$ cat config.mk
export PLATFORM = asap7
export DESIGN_NAME = snake_dir_ctrl_flat
export DESIGN_NICKNAME = d
export VERILOG_FILES = /design/src/rtl/snake_dir_ctrl_if.sv /design/src/rtl/snake_dir_ctrl.sv /design/src/flat_wrapper.sv
export SDC_FILE = /design/constraint.sdc
export NUM_CORES = 1
export LEC_CHECK = 0
export BUFFER_PORTS_ARGS = -buffer_cell BUFx2_ASAP7_75t_R
export CORE_MARGIN = 1
export CORE_UTILIZATION = 30
export CORNER = TC
export DETAILED_ROUTE_END_ITERATION = 6
export REMOVE_ABC_BUFFERS = 1
export SLEW_MARGIN = 25
export SYNTH_ARGS = -nofsm -noshare
export SYNTH_HDL_FRONTEND = slang
export SYNTH_SLANG_ARGS = --single-unit
export TNS_END_PERCENT = 20
$ cat constraint.sdc
# times in ps, capacitances in fF
create_clock -name SYS_CLK -period 400 [get_ports SYS_CLK]
set_input_delay 20 -clock SYS_CLK [delete_from_list [all_inputs] [get_ports SYS_CLK]]
set_output_delay 20 -clock SYS_CLK [all_outputs]
set_load 1 [all_outputs]
$ cat src/rtl/snake_dir_ctrl_if.sv
// Button/step inputs and direction outputs between the input stage and the game core.
// The master side drives buttons, PAUSE and step; the slave side returns direction state.
interface snake_dir_ctrl_if;
  logic       PAUSE;
  logic       UP;
  logic       DOWN;
  logic       LEFT;
  logic       RIGHT;
  logic       step;
  logic [1:0] move_dir;
  logic [1:0] pending;
  logic       key_pulse;
  logic       overflow;

  modport master (
    output PAUSE, UP, DOWN, LEFT, RIGHT, step,
    input  move_dir, pending, key_pulse, overflow
  );

  modport slave (
    input  PAUSE, UP, DOWN, LEFT, RIGHT, step,
    output move_dir, pending, key_pulse, overflow
  );
endinterface

$ cat src/rtl/snake_dir_ctrl.sv
// Snake direction input stage: sync + debounce four buttons, filter illegal turns,
// and queue up to two turn requests that are consumed one per game-tick step.
module snake_dir_ctrl #(
  parameter int DEBOUNCE_CYCLES = 500000,
  parameter int CNT_W           = 19
) (
  input logic             SYS_CLK,
  input logic             RST,
  snake_dir_ctrl_if.slave bus
);

  localparam logic [CNT_W-1:0] CNT_MAX = CNT_W'(DEBOUNCE_CYCLES - 1);

  // Bit index equals the direction code: 0 up, 1 down, 2 left, 3 right.
  logic [3:0]       raw;
  logic [3:0]       sync_p0;
  logic [3:0]       sync_p1;
  logic [3:0]       deb_p2;
  logic [3:0]       deb_p3;
  logic [CNT_W-1:0] cnt_p2 [4];

  logic [1:0] move_dir_r;
  logic [1:0] pend_r;
  logic       key_pulse_r;
  logic       overflow_r;
  logic [1:0] q0_r;
  logic [1:0] q1_r;

  logic [3:0] press;
  logic       single;
  logic [1:0] cand;
  logic [1:0] tail;
  logic [1:0] ref_dir;
  logic       req;
  logic       legal;
  logic       pop;
  logic [1:0] fill;
  logic       accept;
  logic       drop;
  logic [1:0] q0_n;
  logic [1:0] q1_n;
  logic [1:0] dir_n;
  logic [1:0] pend_n;

  function automatic logic [1:0] enc_dir(input logic [3:0] oh);
    case (oh)
      4'b0010: enc_dir = 2'd1;
      4'b0100: enc_dir = 2'd2;
      4'b1000: enc_dir = 2'd3;
      default: enc_dir = 2'd0;
    endcase
  endfunction

  // A turn is legal only onto the other axis; same axis means duplicate or reversal.
  function automatic logic legal_turn(input logic [1:0] c, input logic [1:0] r);
    legal_turn = (c[1] != r[1]);
  endfunction

  assign raw = {bus.RIGHT, bus.LEFT, bus.DOWN, bus.UP};

  // Stage p0/p1: synchroniser; stage p2: debounced level; p3: previous level for edges
  always_ff @(posedge SYS_CLK) begin
    if (RST) begin
      sync_p0 <= '0;
      sync_p1 <= '0;
      deb_p2  <= '0;
      deb_p3  <= '0;
      for (int i = 0; i < 4; i++) cnt_p2[i] <= '0;
    end else begin
      sync_p0 <= raw;
      sync_p1 <= sync_p0;
      deb_p3  <= deb_p2;
      for (int i = 0; i < 4; i++) begin
        if (sync_p1[i] != deb_p2[i]) begin
          if (cnt_p2[i] == CNT_MAX) begin
            deb_p2[i] <= sync_p1[i];
            cnt_p2[i] <= '0;
          end else begin
            cnt_p2[i] <= cnt_p2[i] + CNT_W'(1);
          end
        end else begin
          cnt_p2[i] <= '0;
        end
      end
    end
  end

  // Request filtering and queue next-state, evaluated against pre-pop state
  always_comb begin
    press   = deb_p2 & ~deb_p3;
    single  = (press != 4'd0) && ((press & (press - 4'd1)) == 4'd0);
    cand    = enc_dir(press);
    tail    = (pend_r == 2'd2) ? q1_r : q0_r;
    ref_dir = (pend_r != 2'd0) ? tail : move_dir_r;
    req     = single & ~bus.PAUSE;
    legal   = req & legal_turn(cand, ref_dir);
    pop     = bus.step & ~bus.PAUSE & (pend_r != 2'd0);
    fill    = pend_r - 2'(pop);
    accept  = legal & (fill != 2'd2);
    drop    = legal & (fill == 2'd2);

    q0_n  = q0_r;
    q1_n  = q1_r;
    dir_n = move_dir_r;
    if (pop) begin
      dir_n = q0_r;
      q0_n  = q1_r;
    end
    if (accept) begin
      if (fill == 2'd0) q0_n = cand;
      else              q1_n = cand;
    end
    pend_n = fill + 2'(accept);
  end

  // Stage p4: registered control outputs
  always_ff @(posedge SYS_CLK) begin
    if (RST) begin
      move_dir_r  <= 2'd0;
      pend_r      <= 2'd0;
      key_pulse_r <= 1'b0;
      overflow_r  <= 1'b0;
    end else begin
      move_dir_r  <= dir_n;
      pend_r      <= pend_n;
      key_pulse_r <= accept;
      overflow_r  <= overflow_r | drop;
    end
  end

  // Queue entries are only read while pending covers them, so they need no reset.
  always_ff @(posedge SYS_CLK) begin
    q0_r <= q0_n;
    q1_r <= q1_n;
  end

  assign bus.move_dir  = move_dir_r;
  assign bus.pending   = pend_r;
  assign bus.key_pulse = key_pulse_r;
  assign bus.overflow  = overflow_r;

endmodule

$ cat src/flat_wrapper.sv
// flat-port wrapper written by rule: the top's interface ports become plain ports
module snake_dir_ctrl_flat 
#(
  parameter int DEBOUNCE_CYCLES = 500000,
  parameter int CNT_W           = 19
)
  (SYS_CLK, RST, bus_PAUSE, bus_UP, bus_DOWN, bus_LEFT, bus_RIGHT, bus_step, bus_move_dir, bus_pending, bus_key_pulse, bus_overflow);
  snake_dir_ctrl_if bus_i ();
  input logic SYS_CLK;
  input logic RST;
  input wire logic [$bits(bus_i.PAUSE)-1:0] bus_PAUSE;
  input wire logic [$bits(bus_i.UP)-1:0] bus_UP;
  input wire logic [$bits(bus_i.DOWN)-1:0] bus_DOWN;
  input wire logic [$bits(bus_i.LEFT)-1:0] bus_LEFT;
  input wire logic [$bits(bus_i.RIGHT)-1:0] bus_RIGHT;
  input wire logic [$bits(bus_i.step)-1:0] bus_step;
  output wire logic [$bits(bus_i.move_dir)-1:0] bus_move_dir;
  output wire logic [$bits(bus_i.pending)-1:0] bus_pending;
  output wire logic [$bits(bus_i.key_pulse)-1:0] bus_key_pulse;
  output wire logic [$bits(bus_i.overflow)-1:0] bus_overflow;
  assign bus_i.PAUSE = bus_PAUSE;
  assign bus_i.UP = bus_UP;
  assign bus_i.DOWN = bus_DOWN;
  assign bus_i.LEFT = bus_LEFT;
  assign bus_i.RIGHT = bus_RIGHT;
  assign bus_i.step = bus_step;
  assign bus_move_dir = bus_i.move_dir;
  assign bus_pending = bus_i.pending;
  assign bus_key_pulse = bus_i.key_pulse;
  assign bus_overflow = bus_i.overflow;
  snake_dir_ctrl #(.DEBOUNCE_CYCLES(DEBOUNCE_CYCLES), .CNT_W(CNT_W)) u_core (.SYS_CLK(SYS_CLK), .RST(RST), .bus(bus_i));
endmodule
==> flow_results.xml, run 1 <==
<?xml version="1.0" encoding="UTF-8"?>
<metrics>
  <group name="global_route">
    <metric name="global_route.overflow_total" unit="">0</metric>
    <metric name="pin_count_of_the_biggest_net_entering_global_routing" unit="">19</metric>
    <metric name="grt_pass1_wl" unit="mm">1.54</metric>
    <metric name="number_of_global_route_vias_before_repair" unit="">3642</metric>
    <metric name="grt_overall_usage" unit="%">4.09</metric>
  </group>
  <group name="drt">
    <metric name="drtAntennaViolNets" unit="">0</metric>
    <metric name="dr_total_vias" unit="">3785</metric>
    <metric name="initialDrtViolationCount" unit="">66</metric>
    <metric name="drc" unit="">0</metric>
    <metric name="routed_wirelength" unit="µm">883</metric>
    <metric name="detail_route.wl_per_cell" unit="µm">1.48</metric>
    <metric name="drt_pre_antenna_iters" unit="">3</metric>
    <metric name="avgViaCountPerCell" unit="">6.34</metric>
  </group>
  <group name="clock_tree">
    <metric name="cts.hold.buffers_added" unit="">9</metric>
    <metric name="cts_tree" unit="">done</metric>
    <metric name="clk_transition_reported_paths" unit="ps">29</metric>
    <metric name="clockRootBuffer" unit="">BUFx4_ASAP7_75t_R</metric>
    <metric name="postCtsSetupRepairBufs" unit="">0</metric>
    <metric name="cts.htree.levels" unit="">3</metric>
    <metric name="tritoncts.num_buffers" unit="">9</metric>
    <metric name="post_cts_resized" unit="">0</metric>
    <metric name="clock_latency" unit="ps">66</metric>
    <metric name="cts.sink_count" unit="">102</metric>
    <metric name="cts-root-to-sink-buffers" unit="">2</metric>
  </group>
  <group name="finish">
    <metric name="antenna-diode-count" unit="">0</metric>
    <metric name="drive_above_1_share" unit="%">26.5</metric>
    <metric name="synthToLayoutAreaGrowth" unit="%">9.57</metric>
    <metric name="mostFrequentLayoutCells" unit="">DFFHQNx1_ASAP7_75t_R, AND3x1_ASAP7_75t_R, NAND2x1_ASAP7_75t_R</metric>
    <metric name="num-nets-final" unit="">495</metric>
    <metric name="final_common_cell" unit="">DFFHQNx1_ASAP7_75t_R</metric>
    <metric name="final_core_utilization" unit="%">33.5</metric>
  </group>
  <group name="run">
    <metric name="maxCapViolCount" unit="">0</metric>
  </group>
  <group name="timing">
    <metric name="final_critical_path_setup_slack" unit="ps">34.1</metric>
    <metric name="unrepaired_setup_endpoints_after_global_routing" unit="">no</metric>
    <metric name="worst-slew-pin-transition" unit="ps">126</metric>
    <metric name="finalCriticalPeriod" unit="ps">366</metric>
    <metric name="setup_viol" unit="">0</metric>
    <metric name="finalSetupTns" unit="ps">0</metric>
    <metric name="timing_max_transition_violations_final" unit="">0</metric>
    <metric name="slew-limit-headroom" unit="%">60.6</metric>
    <metric name="report.final.hold_viol_count" unit="">0</metric>
    <metric name="final_min_period_over_clock_period" unit="%">91.5</metric>
    <metric name="fin_skew" unit="ps">4.82</metric>
    <metric name="maxClockFrequency" unit="MHz">2730</metric>
  </group>
  <group name="run_status">
    <metric name="status" unit="">finished, final reports clean</metric>
  </group>
  <group name="critical_path">
    <metric name="data_arrival_at_the_endpoint_of_the_critical_path" unit="ps">420</metric>
    <metric name="cp_launch_type" unit="">flip-flop</metric>
    <metric name="path_class" unit="">flip-flop to flip-flop</metric>
    <metric name="crit_fanout" unit="">7</metric>
    <metric name="cp_data_required_time" unit="ps">454</metric>
    <metric name="crit_end_category" unit="">flip-flop</metric>
  </group>
  <group name="logic_synthesis">
    <metric name="mappedNetlistArea" unit="µm²">63.4</metric>
    <metric name="post_synth_main_area_contributors" unit="">DFFHQNx1_ASAP7_75t_R, AND3x1_ASAP7_75t_R, NAND2x1_ASAP7_75t_R</metric>
    <metric name="synth_largest_type_area_fraction" unit="%">47.0</metric>
    <metric name="synth_area_leader_cell" unit="">DFFHQNx1_ASAP7_75t_R</metric>
    <metric name="number_of_warning_messages_in_the_yosys_log" unit="">1</metric>
    <metric name="synth.avg_cell_area" unit="µm²">0.138</metric>
    <metric name="synth_seq_cells" unit="">102</metric>
    <metric name="synthCells" unit="">459</metric>
    <metric name="part_of_the_yosys_area_used_for_sequential_elements" unit="%">47.0</metric>
    <metric name="ys_types" unit="">28</metric>
  </group>
  <group name="die">
    <metric name="start_util" unit="%">30.6</metric>
    <metric name="design.die.area" unit="µm²">273</metric>
    <metric name="num_io_pins" unit="">14</metric>
    <metric name="core_region_area" unit="µm²">207</metric>
    <metric name="rows" unit="">53</metric>
    <metric name="floorplan.die.width" unit="µm">16.5</metric>
    <metric name="die_height" unit="µm">16.5</metric>
  </group>
  <group name="power">
    <metric name="ir_worst_vdd" unit="V">0.00184</metric>
    <metric name="cellLeakagePower" unit="nW">62.2</metric>
    <metric name="pwr_density_cell" unit="nW/µm²">6940</metric>
  </group>
  <group name="placement">
    <metric name="port_buffers" unit="">13</metric>
    <metric name="gpl.final_weighted_congestion" unit="">0.530</metric>
    <metric name="dp_hpwl" unit="µm">630</metric>
    <metric name="pre_cts_ws" unit="ps">31.7</metric>
  </group>
  <group name="min_path">
    <metric name="hold_class" unit="">primary input to flip-flop</metric>
  </group>
</metrics>
## metrics by stage
stage          cell area (µm²)  hold WS, ps  power [mW]  std cells
5_1_grt                   69.4         4.17       0.494        597
3_5_place_dp              66.8         43.1       0.325        569
3_3_place_gp              66.8         43.3       0.324        569
2_1_floorplan             62.5         15.5       0.321        447
6_report                  69.4         6.96       0.482        597
4_1_cts                   69.1         1.26       0.485        593
## state kept, by name (all words and copies together), names as in the netlist
| signal | cells |
|---|---|
| u_core.deb_p2 | 4 |
| u_core.bus.key_pulse | 1 |
| u_core.sync_p1 | 4 |
| u_core.sync_p0 | 4 |
| u_core.bus.pending | 2 |
| u_core.bus.move_dir | 2 |
| u_core.bus.overflow | 1 |
| u_core.q0_r | 2 |
| u_core.deb_p3 | 4 |
| u_core.q1_r | 2 |
| u_core.cnt_p2 | 76 |
## report_power, final
group          internal (mW)  switching [mW]
combinational        0.00573         0.00570
clock                 0.0727          0.0956
sequential             0.301         0.00116
## worst max-delay path, cell delays in order (launching register included)
cell and delay [ps]:
DFFHQNx1_ASAP7_75t_R 68, OR5x1_ASAP7_75t_R 64, OR5x1_ASAP7_75t_R 67, OR5x1_ASAP7_75t_R 73, OR3x1_ASAP7_75t_R 41, NAND2x1_ASAP7_75t_R 12
OA211x2_ASAP7_75t_R 28
## per-layer routing
metal | share of wire (%) | wire length, µm | global-route usage, % | vias to the layer above
M3 | 46 | 406 | 7.36 | 95
M4 | 3.9 | 34 | 0.960 | 13
M6 | 0 | 0 | 0 | 0
M1 | - | - | - | 1624
M2 | 48 | 420 | 10.1 | 2053
M7 | 0 | 0 | 0 | -
M5 | 2.5 | 22 | 1.70 | 0
## cell families after synthesis
| kind of cell | synth area share [%] |
|---|---|
| and+or+nand+nor | 34.5 |
| xor gates and xnor gates | 5.59 |
| AOI/OAI and AO/OA | 9.39 |
| DFF | 47.0 |
| buffers and inverters | 3.61 |
## final cells by class
type | count | area (µm²)
Fill cell | 899 | 138
Multi-Input combinational cell | 313 | 31.3
Sequential cell | 102 | 29.7
Tap cell | 106 | 3.09
Timing Repair Buffer | 29 | 2.16
Clock buffer | 13 | 1.56
Inverter | 32 | 1.40
Clock inverter | 2 | 0.146
## final timing paths
check	from	to	slack, ps	cells after the start
worst max-delay path	u_core.cnt_p2[2][1]$_SDFF_PP0_	u_core.cnt_p2[2][17]$_SDFF_PP0_	34	6
worst min-delay path	RST	u_core.sync_p1[2]$_SDFF_PP0_	7	3
worst max register to register	u_core.cnt_p2[2][1]$_SDFF_PP0_	u_core.cnt_p2[2][17]$_SDFF_PP0_	34	6
worst min register to register	u_core.sync_p0[3]$_SDFF_PP0_	u_core.sync_p1[3]$_SDFF_PP0_	45	1
## cell usage after synthesis
| cell | number |
|---|---|
| NAND2x1_ASAP7_75t_R | 48 |
| XNOR2x2_ASAP7_75t_R | 6 |
| OA21x2_ASAP7_75t_R | 3 |
| AND3x1_ASAP7_75t_R | 60 |
| XOR2x2_ASAP7_75t_R | 15 |
| AOI221x1_ASAP7_75t_R | 1 |
| AO22x1_ASAP7_75t_R | 1 |
| AND4x1_ASAP7_75t_R | 9 |
| AND5x1_ASAP7_75t_R | 1 |
| INVx1_ASAP7_75t_R | 32 |
| AOI21x1_ASAP7_75t_R | 4 |
| OA211x2_ASAP7_75t_R | 11 |
| NOR2x1_ASAP7_75t_R | 16 |
| AOI22x1_ASAP7_75t_R | 1 |
| NOR3x1_ASAP7_75t_R | 2 |
| XNOR2x1_ASAP7_75t_R | 1 |
| OR4x1_ASAP7_75t_R | 10 |
| AO211x2_ASAP7_75t_R | 1 |
| OR3x1_ASAP7_75t_R | 35 |
| BUFx3_ASAP7_75t_R | 1 |
| OAI21x1_ASAP7_75t_R | 22 |
| OR5x1_ASAP7_75t_R | 10 |
| AO21x1_ASAP7_75t_R | 5 |
| BUFx2_ASAP7_75t_R | 11 |
| AND2x2_ASAP7_75t_R | 30 |
| AOI211x1_ASAP7_75t_R | 1 |
| DFFHQNx1_ASAP7_75t_R | 102 |
| OR2x2_ASAP7_75t_R | 20 |
Note: power is estimated with default switching activity, not from simulation.
==> run 2: changes to the inputs <==
Settings changed: CTS_BUF_LIST set to BUFx4_ASAP7_75t_R BUFx8_ASAP7_75t_R, GPL_TIMING_DRIVEN set to 0.
==> run 2 against run 1 <==
Total power down 0.78%. Sequential power about the same. Worst hold slack worse by 1.4 ps. First-iteration DRC count rose to 2.7 times the previous value. Utilization down 0.17 points. Combinational power down 4%. Sequential cell count unchanged. Global-route usage up 0.11 points. Sequential share of layout area up 0.22 points. Non-clock buffer count down 4. Largest cell class unchanged.
==> flow_results.xml, run 2 (synthesized netlist as in run 1, its figures left out) <==
<?xml version="1.0" encoding="UTF-8"?>
<metrics>
  <group name="critical_path">
    <metric name="critical_path.most_common_cell" unit="">OR5x1_ASAP7_75t_R</metric>
    <metric name="data_arrival_at_the_endpoint_of_the_critical_path" unit="ps">426</metric>
    <metric name="path_class" unit="">flip-flop to flip-flop</metric>
    <metric name="cp_launch_type" unit="">flip-flop</metric>
    <metric name="crit_fanout" unit="">7</metric>
    <metric name="crit_end_category" unit="">flip-flop</metric>
    <metric name="cp_top_family" unit="">simple AND/OR/NAND/NOR gates</metric>
    <metric name="crit_chain" unit="">OR5x1 &gt; OR5x1 &gt; OR5x1 &gt; OR3x1 &gt; NAND2x1 &gt; OA211x2</metric>
    <metric name="cp_data_required_time" unit="ps">453</metric>
    <metric name="slowest_delay" unit="ps">73</metric>
    <metric name="cp_num_buf_inv" unit="">0</metric>
    <metric name="timing.critical_path.slowest_stage_cell" unit="">OR5x1_ASAP7_75t_R</metric>
  </group>
  <group name="clock_tree">
    <metric name="clk_transition_reported_paths" unit="ps">27</metric>
    <metric name="tritoncts.num_buffers" unit="">9</metric>
    <metric name="postCtsSetupRepairBufs" unit="">0</metric>
    <metric name="clock_latency" unit="ps">66</metric>
    <metric name="cts_tree" unit="">done</metric>
    <metric name="cts-root-to-sink-buffers" unit="">2</metric>
    <metric name="cts.sink_count" unit="">102</metric>
    <metric name="cts.htree.levels" unit="">3</metric>
    <metric name="clockRootBuffer" unit="">BUFx4_ASAP7_75t_R</metric>
  </group>
  <group name="timing">
    <metric name="setup_viol" unit="">0</metric>
    <metric name="maxClockFrequency" unit="MHz">2680</metric>
    <metric name="timing_max_transition_violations_final" unit="">0</metric>
    <metric name="hold-worst-slack" unit="ps">5.51</metric>
    <metric name="final_min_period_over_clock_period" unit="%">93.2</metric>
    <metric name="slew-limit-headroom" unit="%">60.7</metric>
    <metric name="worst-slew-pin-transition" unit="ps">126</metric>
    <metric name="report.final.hold_viol_count" unit="">0</metric>
    <metric name="final_critical_path_setup_slack" unit="ps">27.4</metric>
    <metric name="finalCriticalPeriod" unit="ps">373</metric>
    <metric name="fin_skew" unit="ps">4.68</metric>
    <metric name="finalSetupTns" unit="ps">0</metric>
    <metric name="unrepaired_setup_endpoints_after_global_routing" unit="">no</metric>
  </group>
  <group name="power">
    <metric name="power.internal" unit="mW">0.375</metric>
    <metric name="seq_power_share" unit="%">63.2</metric>
    <metric name="report.power.total" unit="mW">0.478</metric>
    <metric name="pwr_density_cell" unit="nW/µm²">6920</metric>
    <metric name="switchingPower" unit="mW">0.103</metric>
    <metric name="clock_power_share" unit="%">34.5</metric>
    <metric name="ir_worst_vdd" unit="V">0.00159</metric>
    <metric name="power_frac_comb" unit="%">2.3</metric>
    <metric name="switching_share" unit="%">21.5</metric>
    <metric name="cellLeakagePower" unit="nW">61.5</metric>
  </group>
  <group name="die">
    <metric name="core_region_area" unit="µm²">207</metric>
    <metric name="rows" unit="">53</metric>
    <metric name="design.die.area" unit="µm²">273</metric>
    <metric name="start_util" unit="%">30.6</metric>
    <metric name="floorplan.die.width" unit="µm">16.5</metric>
    <metric name="die_height" unit="µm">16.5</metric>
    <metric name="num_io_pins" unit="">14</metric>
  </group>
  <group name="finish">
    <metric name="drive_above_1_share" unit="%">26.0</metric>
    <metric name="largest_register_by_flop_count" unit="">u_core.cnt_p2</metric>
    <metric name="largest_reg_flops" unit="">76</metric>
    <metric name="synthToLayoutAreaGrowth" unit="%">9.02</metric>
    <metric name="num-nets-final" unit="">491</metric>
    <metric name="final_core_utilization" unit="%">33.3</metric>
    <metric name="antenna-diode-count" unit="">0</metric>
    <metric name="final_common_cell" unit="">DFFHQNx1_ASAP7_75t_R</metric>
    <metric name="mostFrequentLayoutCells" unit="">DFFHQNx1_ASAP7_75t_R, AND3x1_ASAP7_75t_R, NAND2x1_ASAP7_75t_R</metric>
  </group>
  <group name="drt">
    <metric name="wirelength_m2" unit="µm">411</metric>
    <metric name="m4WireLength" unit="µm">35</metric>
    <metric name="drtAntennaViolNets" unit="">0</metric>
    <metric name="dr_total_vias" unit="">3736</metric>
    <metric name="detail_route.wl_per_cell" unit="µm">1.48</metric>
    <metric name="routed_wirelength" unit="µm">882</metric>
    <metric name="drt_pre_antenna_iters" unit="">3</metric>
    <metric name="initialDrtViolationCount" unit="">180</metric>
    <metric name="avgViaCountPerCell" unit="">6.29</metric>
    <metric name="m3_wl_post_dr" unit="µm">408</metric>
    <metric name="drc" unit="">0</metric>
  </group>
  <group name="global_route">
    <metric name="grt_overall_usage" unit="%">4.21</metric>
    <metric name="pin_count_of_the_biggest_net_entering_global_routing" unit="">19</metric>
    <metric name="number_of_global_route_vias_before_repair" unit="">3715</metric>
    <metric name="global_route.overflow_total" unit="">0</metric>
    <metric name="grt_pass1_wl" unit="mm">1.58</metric>
  </group>
  <group name="min_path">
    <metric name="hold_class" unit="">primary input to flip-flop</metric>
  </group>
  <group name="placement">
    <metric name="dp_hpwl" unit="µm">629</metric>
    <metric name="gpl.final_weighted_congestion" unit="">0.548</metric>
    <metric name="port_buffers" unit="">13</metric>
    <metric name="pre_cts_ws" unit="ps">29.0</metric>
  </group>
  <group name="run_status">
    <metric name="status" unit="">finished, final reports clean</metric>
  </group>
  <group name="run">
    <metric name="maxCapViolCount" unit="">0</metric>
  </group>
</metrics>
[run 2: metal layers]
layer | global-route usage [%] | vias up | share of wire [%]
M7 | 0 | - | 0
M6 | 0 | 0 | 0
M5 | 1.93 | 2 | 2.9
M4 | 1.03 | 17 | 4.0
M3 | 7.73 | 90 | 46
M2 | 9.98 | 2008 | 47
M1 | - | 1619 | -
[run 2: worst min-delay path: cells and delay by family]
kind	cells	cell delay (ps)
buffers and inverters	3	50
and+or+nand+nor	1	18
[run 2: metrics by stage]
step           cell area (µm²)  cells
3_3_place_gp              66.5    566
2_1_floorplan             62.5    447
3_5_place_dp              66.5    566
4_1_cts                   68.8    591
5_1_grt                   69.1    594
6_report                  69.1    594
[run 2: final timing paths]
| check | cells past startpoint | slack, ps | from | endpoint |
|---|---|---|---|---|
| setup / recovery | 6 | 27 | u_core.cnt_p2[2][0]$_SDFF_PP0_ | u_core.cnt_p2[2][17]$_SDFF_PP0_ |
| hold / removal | 4 | 6 | bus_LEFT | u_core.sync_p0[2]$_SDFF_PP0_ |
| setup reg to reg | 6 | 27 | u_core.cnt_p2[2][0]$_SDFF_PP0_ | u_core.cnt_p2[2][17]$_SDFF_PP0_ |
| hold reg to reg | 1 | 46 | u_core.sync_p0[3]$_SDFF_PP0_ | u_core.sync_p1[3]$_SDFF_PP0_ |
[run 2: area by class of cell]
| class | count | area [µm²] |
|---|---|---|
| repair buffers | 25 | 1.82 |
| flip-flops and latches | 102 | 29.7 |
| inverters | 32 | 1.40 |
| multi-input cells | 313 | 31.3 |
| clock inverters | 3 | 0.219 |
| well taps | 106 | 3.09 |
| fillers | 919 | 138 |
| clock buffers | 13 | 1.47 |
[run 2: repair_timing]
action / 4_1_cts / 5_1_grt
endpoints found under the setup margin: 0 / 0
gates resized for setup: 0 / 0
hold buffers: 9 / 3
endpoints found under the hold margin: 13 / 3
[run 2: power groups by stage]
stage                     Combinational (mW)  Clock, mW  Sequential [mW]
after detailed placement             0.00917          0            0.315
after global placement               0.00906          0            0.315
after global routing                  0.0117      0.178            0.302
after floorplan                      0.00591          0            0.315
final                                 0.0110      0.165            0.302
after CTS                             0.0107      0.169            0.302
==> run 3: changes to the inputs <==
Settings changed: ABC_AREA set to 1, CTS_CLUSTER_SIZE set to 8.
==> run 3 against run 2 <==
Worst setup slack improved by 67 ps. Wire length is 18% higher. Clock skew is 0.46 ps higher. Global-route usage is essentially flat. Utilization decreased by 0.31 points.
==> flow_results.xml, run 3 <==
<?xml version="1.0" encoding="UTF-8"?>
<metrics>
  <group name="timing">
    <metric name="unrepaired_setup_endpoints_after_global_routing" unit="">no</metric>
    <metric name="worst-slew-pin-transition" unit="ps">133</metric>
    <metric name="setup_viol" unit="">0</metric>
    <metric name="timing_max_transition_violations_final" unit="">0</metric>
    <metric name="report.final.hold_viol_count" unit="">0</metric>
    <metric name="fin_skew" unit="ps">5.14</metric>
    <metric name="finalSetupTns" unit="ps">0</metric>
    <metric name="final_min_period_over_clock_period" unit="%">76.3</metric>
    <metric name="slew-limit-headroom" unit="%">58.3</metric>
    <metric name="maxClockFrequency" unit="MHz">3280</metric>
    <metric name="finalCriticalPeriod" unit="ps">305</metric>
  </group>
  <group name="logic_synthesis">
    <metric name="post_synth_main_area_contributors" unit="">DFFHQNx1_ASAP7_75t_R, NOR2x1_ASAP7_75t_R, NAND2x1_ASAP7_75t_R</metric>
    <metric name="yosys.cell_count.top_type" unit="">DFFHQNx1_ASAP7_75t_R</metric>
    <metric name="fraction_of_registers_with_async_set_reset" unit="%">0</metric>
    <metric name="ys_types" unit="">34</metric>
    <metric name="number_of_warning_messages_in_the_yosys_log" unit="">1</metric>
    <metric name="synth.avg_cell_area" unit="µm²">0.126</metric>
    <metric name="synth_area_leader_cell" unit="">DFFHQNx1_ASAP7_75t_R</metric>
    <metric name="part_of_the_yosys_area_used_for_sequential_elements" unit="%">39.7</metric>
    <metric name="yosys_most_used_dff" unit="">DFFHQNx1_ASAP7_75t_R</metric>
    <metric name="synth_seq_cells" unit="">102</metric>
    <metric name="mappedNetlistArea" unit="µm²">74.8</metric>
    <metric name="synthCells" unit="">596</metric>
    <metric name="synth_largest_type_area_fraction" unit="%">39.7</metric>
    <metric name="synth.cells.most_frequent" unit="">DFFHQNx1_ASAP7_75t_R, INVx1_ASAP7_75t_R, NOR2x1_ASAP7_75t_R</metric>
  </group>
  <group name="global_route">
    <metric name="pin_count_of_the_biggest_net_entering_global_routing" unit="">18</metric>
    <metric name="grt_pass1_wl" unit="mm">1.82</metric>
    <metric name="grt_overall_usage" unit="%">4.22</metric>
    <metric name="global_route.overflow_total" unit="">0</metric>
    <metric name="number_of_global_route_vias_before_repair" unit="">4249</metric>
  </group>
  <group name="critical_path">
    <metric name="data_arrival_at_the_endpoint_of_the_critical_path" unit="ps">368</metric>
    <metric name="cp_data_required_time" unit="ps">462</metric>
    <metric name="crit_end_category" unit="">flip-flop</metric>
    <metric name="crit_fanout" unit="">8</metric>
    <metric name="cp_launch_type" unit="">flip-flop</metric>
    <metric name="path_class" unit="">flip-flop to flip-flop</metric>
    <metric name="reg2reg_slack" unit="ps">95</metric>
  </group>
  <group name="placement">
    <metric name="port_buffers" unit="">13</metric>
    <metric name="gpl.final_weighted_congestion" unit="">0.534</metric>
    <metric name="dp_hpwl" unit="µm">779</metric>
  </group>
  <group name="clock_tree">
    <metric name="clock_latency" unit="ps">67</metric>
    <metric name="cts.htree.levels" unit="">3</metric>
    <metric name="cts_tree" unit="">done</metric>
    <metric name="cts.sink_count" unit="">102</metric>
    <metric name="cts-root-to-sink-buffers" unit="">2</metric>
    <metric name="clk_transition_reported_paths" unit="ps">32</metric>
    <metric name="clockRootBuffer" unit="">BUFx4_ASAP7_75t_R</metric>
    <metric name="tritoncts.num_buffers" unit="">9</metric>
    <metric name="post_cts_resized" unit="">0</metric>
  </group>
  <group name="power">
    <metric name="switching_share" unit="%">23.6</metric>
    <metric name="pwr_density_cell" unit="nW/µm²">5950</metric>
    <metric name="power.internal" unit="mW">0.371</metric>
    <metric name="seq_power_share" unit="%">62.1</metric>
    <metric name="cellLeakagePower" unit="nW">68.7</metric>
    <metric name="clock_power_share" unit="%">35.3</metric>
    <metric name="ir_worst_vdd" unit="V">0.00197</metric>
    <metric name="switchingPower" unit="mW">0.114</metric>
    <metric name="power_frac_comb" unit="%">2.6</metric>
  </group>
  <group name="drt">
    <metric name="drt_pre_antenna_iters" unit="">3</metric>
    <metric name="drc" unit="">0</metric>
    <metric name="highest_layer" unit="">M5</metric>
    <metric name="drtAntennaViolNets" unit="">0</metric>
    <metric name="detail_route.wl_per_cell" unit="µm">1.39</metric>
    <metric name="m4WireLength" unit="µm">45</metric>
    <metric name="avgViaCountPerCell" unit="">5.98</metric>
    <metric name="routed_wirelength" unit="mm">1.04</metric>
    <metric name="wirelength_m2" unit="µm">492</metric>
    <metric name="initialDrtViolationCount" unit="">94</metric>
    <metric name="dr_total_vias" unit="">4471</metric>
    <metric name="m3_wl_post_dr" unit="µm">483</metric>
  </group>
  <group name="finish">
    <metric name="mostFrequentLayoutCells" unit="">DFFHQNx1_ASAP7_75t_R, INVx1_ASAP7_75t_R, NOR2x1_ASAP7_75t_R</metric>
    <metric name="final_common_cell" unit="">DFFHQNx1_ASAP7_75t_R</metric>
    <metric name="antenna-diode-count" unit="">0</metric>
    <metric name="num-nets-final" unit="">635</metric>
    <metric name="drive_above_1_share" unit="%">20.3</metric>
    <metric name="fill_cells" unit="">1175</metric>
    <metric name="largest_register_by_flop_count" unit="">u_core.cnt_p2</metric>
    <metric name="largest_reg_flops" unit="">76</metric>
    <metric name="final_core_utilization" unit="%">33.0</metric>
    <metric name="synthToLayoutAreaGrowth" unit="%">9.02</metric>
  </group>
  <group name="die">
    <metric name="die_height" unit="µm">17.8</metric>
    <metric name="floorplan.die.width" unit="µm">17.8</metric>
    <metric name="core_region_area" unit="µm²">247</metric>
    <metric name="rows" unit="">58</metric>
    <metric name="start_util" unit="%">30.3</metric>
    <metric name="num_io_pins" unit="">14</metric>
    <metric name="design.die.area" unit="µm²">317</metric>
  </group>
  <group name="run_status">
    <metric name="status" unit="">finished, final reports clean</metric>
  </group>
  <group name="min_path">
    <metric name="hold_class" unit="">primary input to flip-flop</metric>
  </group>
  <group name="run">
    <metric name="maxCapViolCount" unit="">0</metric>
  </group>
</metrics>
## run 3: changes by cell type after synthesis, moves of 10 or more
cell | previous run | this run
AND2x2_ASAP7_75t_R | 30 | 19
AND3x1_ASAP7_75t_R | 60 | 45
AOI21x1_ASAP7_75t_R | 4 | 26
BUFx2_ASAP7_75t_R | 11 | 1
INVx1_ASAP7_75t_R | 32 | 81
NAND2x1_ASAP7_75t_R | 48 | 70
NAND3x1_ASAP7_75t_R | 0 | 10
NOR2x1_ASAP7_75t_R | 16 | 74
OA211x2_ASAP7_75t_R | 11 | 1
OA21x2_ASAP7_75t_R | 3 | 17
OR2x2_ASAP7_75t_R | 20 | 4
OR3x1_ASAP7_75t_R | 35 | 18
## run 3: power by group through the flow
stage	registers (mW)	clock network (mW)	logic [mW]
finish	0.301	0.171	0.0127
global route	0.301	0.185	0.0137
CTS	0.301	0.177	0.0130
detailed placement	0.315	0	0.0107
global placement	0.315	0	0.0107
floorplan	0.315	0	0.00769
## run 3: final timing paths
check	start	to	depth (start not counted)
worst max-delay path	u_core.deb_p2[3]$_SDFFE_PP0P_	u_core.bus.pending[0]$_SDFF_PP0_	9
worst min-delay path	RST	u_core.sync_p1[0]$_SDFF_PP0_	4
worst max register to register	u_core.deb_p2[3]$_SDFFE_PP0P_	u_core.bus.pending[0]$_SDFF_PP0_	9
worst min register to register	u_core.sync_p0[1]$_SDFF_PP0_	u_core.sync_p1[1]$_SDFF_PP0_	1
## run 3: final cells by class
class | count | area [µm²] | area share (%)
Clock buffer | 11 | 1.27 | 1.55
Clock inverter | 5 | 0.904 | 1.11
Inverter | 96 | 4.56 | 5.59
Multi-Input combinational cell | 391 | 39.8 | 48.7
Sequential cell | 102 | 29.7 | 36.5
Tap cell | 116 | 3.38 | 4.15
Timing Repair Buffer | 27 | 1.97 | 2.41
## run 3: what timing repair did
action	CTS	global route
setup buffers	0	0
hold buffers	14	0
hold endpoints to repair	14	0
## run 3: cells by family (layout without fill, tap and decap cells)
| logic type | count (synthesis) | count (layout) | synth area share (%) |
|---|---|---|---|
| and+or+nand+nor | 292 | 292 | 37.3 |
| buffers and inverters | 103 | 139 | 7.13 |
| DFF | 102 | 102 | 39.7 |
| AOI/OAI and AO/OA | 82 | 82 | 12.2 |
| xor gates and xnor gates | 17 | 17 | 3.68 |
## run 3: metrics by stage
stage	power [mW]	hold WS (ps)	area (µm²)	setup WS [ps]	cells
floorplan	0.323	14.7	74.1	116	589
global placement	0.326	43.9	78.4	56.5	718
detailed placement	0.326	44.0	78.4	56.6	718
CTS	0.491	11.0	81.6	93.0	748
global route	0.500	11.0	81.6	82.6	748
finish	0.486	12.1	81.6	94.8	748
## run 3: routing by layer
metal  up-vias  GRT usage, %
M1        1982             -
M2        2388          10.1
M3          85          7.90
M4          16          1.67
M5           0         0.998
M6           0             0
M7           -             0
## run 3: critical path: stages (launching register included)
cell,delay [ps]
DFFHQNx1_ASAP7_75t_R,77
INVx4_ASAP7_75t_R,18
NAND2x2_ASAP7_75t_R,19
XOR2x1_ASAP7_75t_R,32
NAND2x2_ASAP7_75t_R,19
NAND2x1_ASAP7_75t_R,12
AOI21x1_ASAP7_75t_R,47
NAND2x2_ASAP7_75t_R,31
NAND2x1_ASAP7_75t_R,25
NOR2x2_ASAP7_75t_R,16
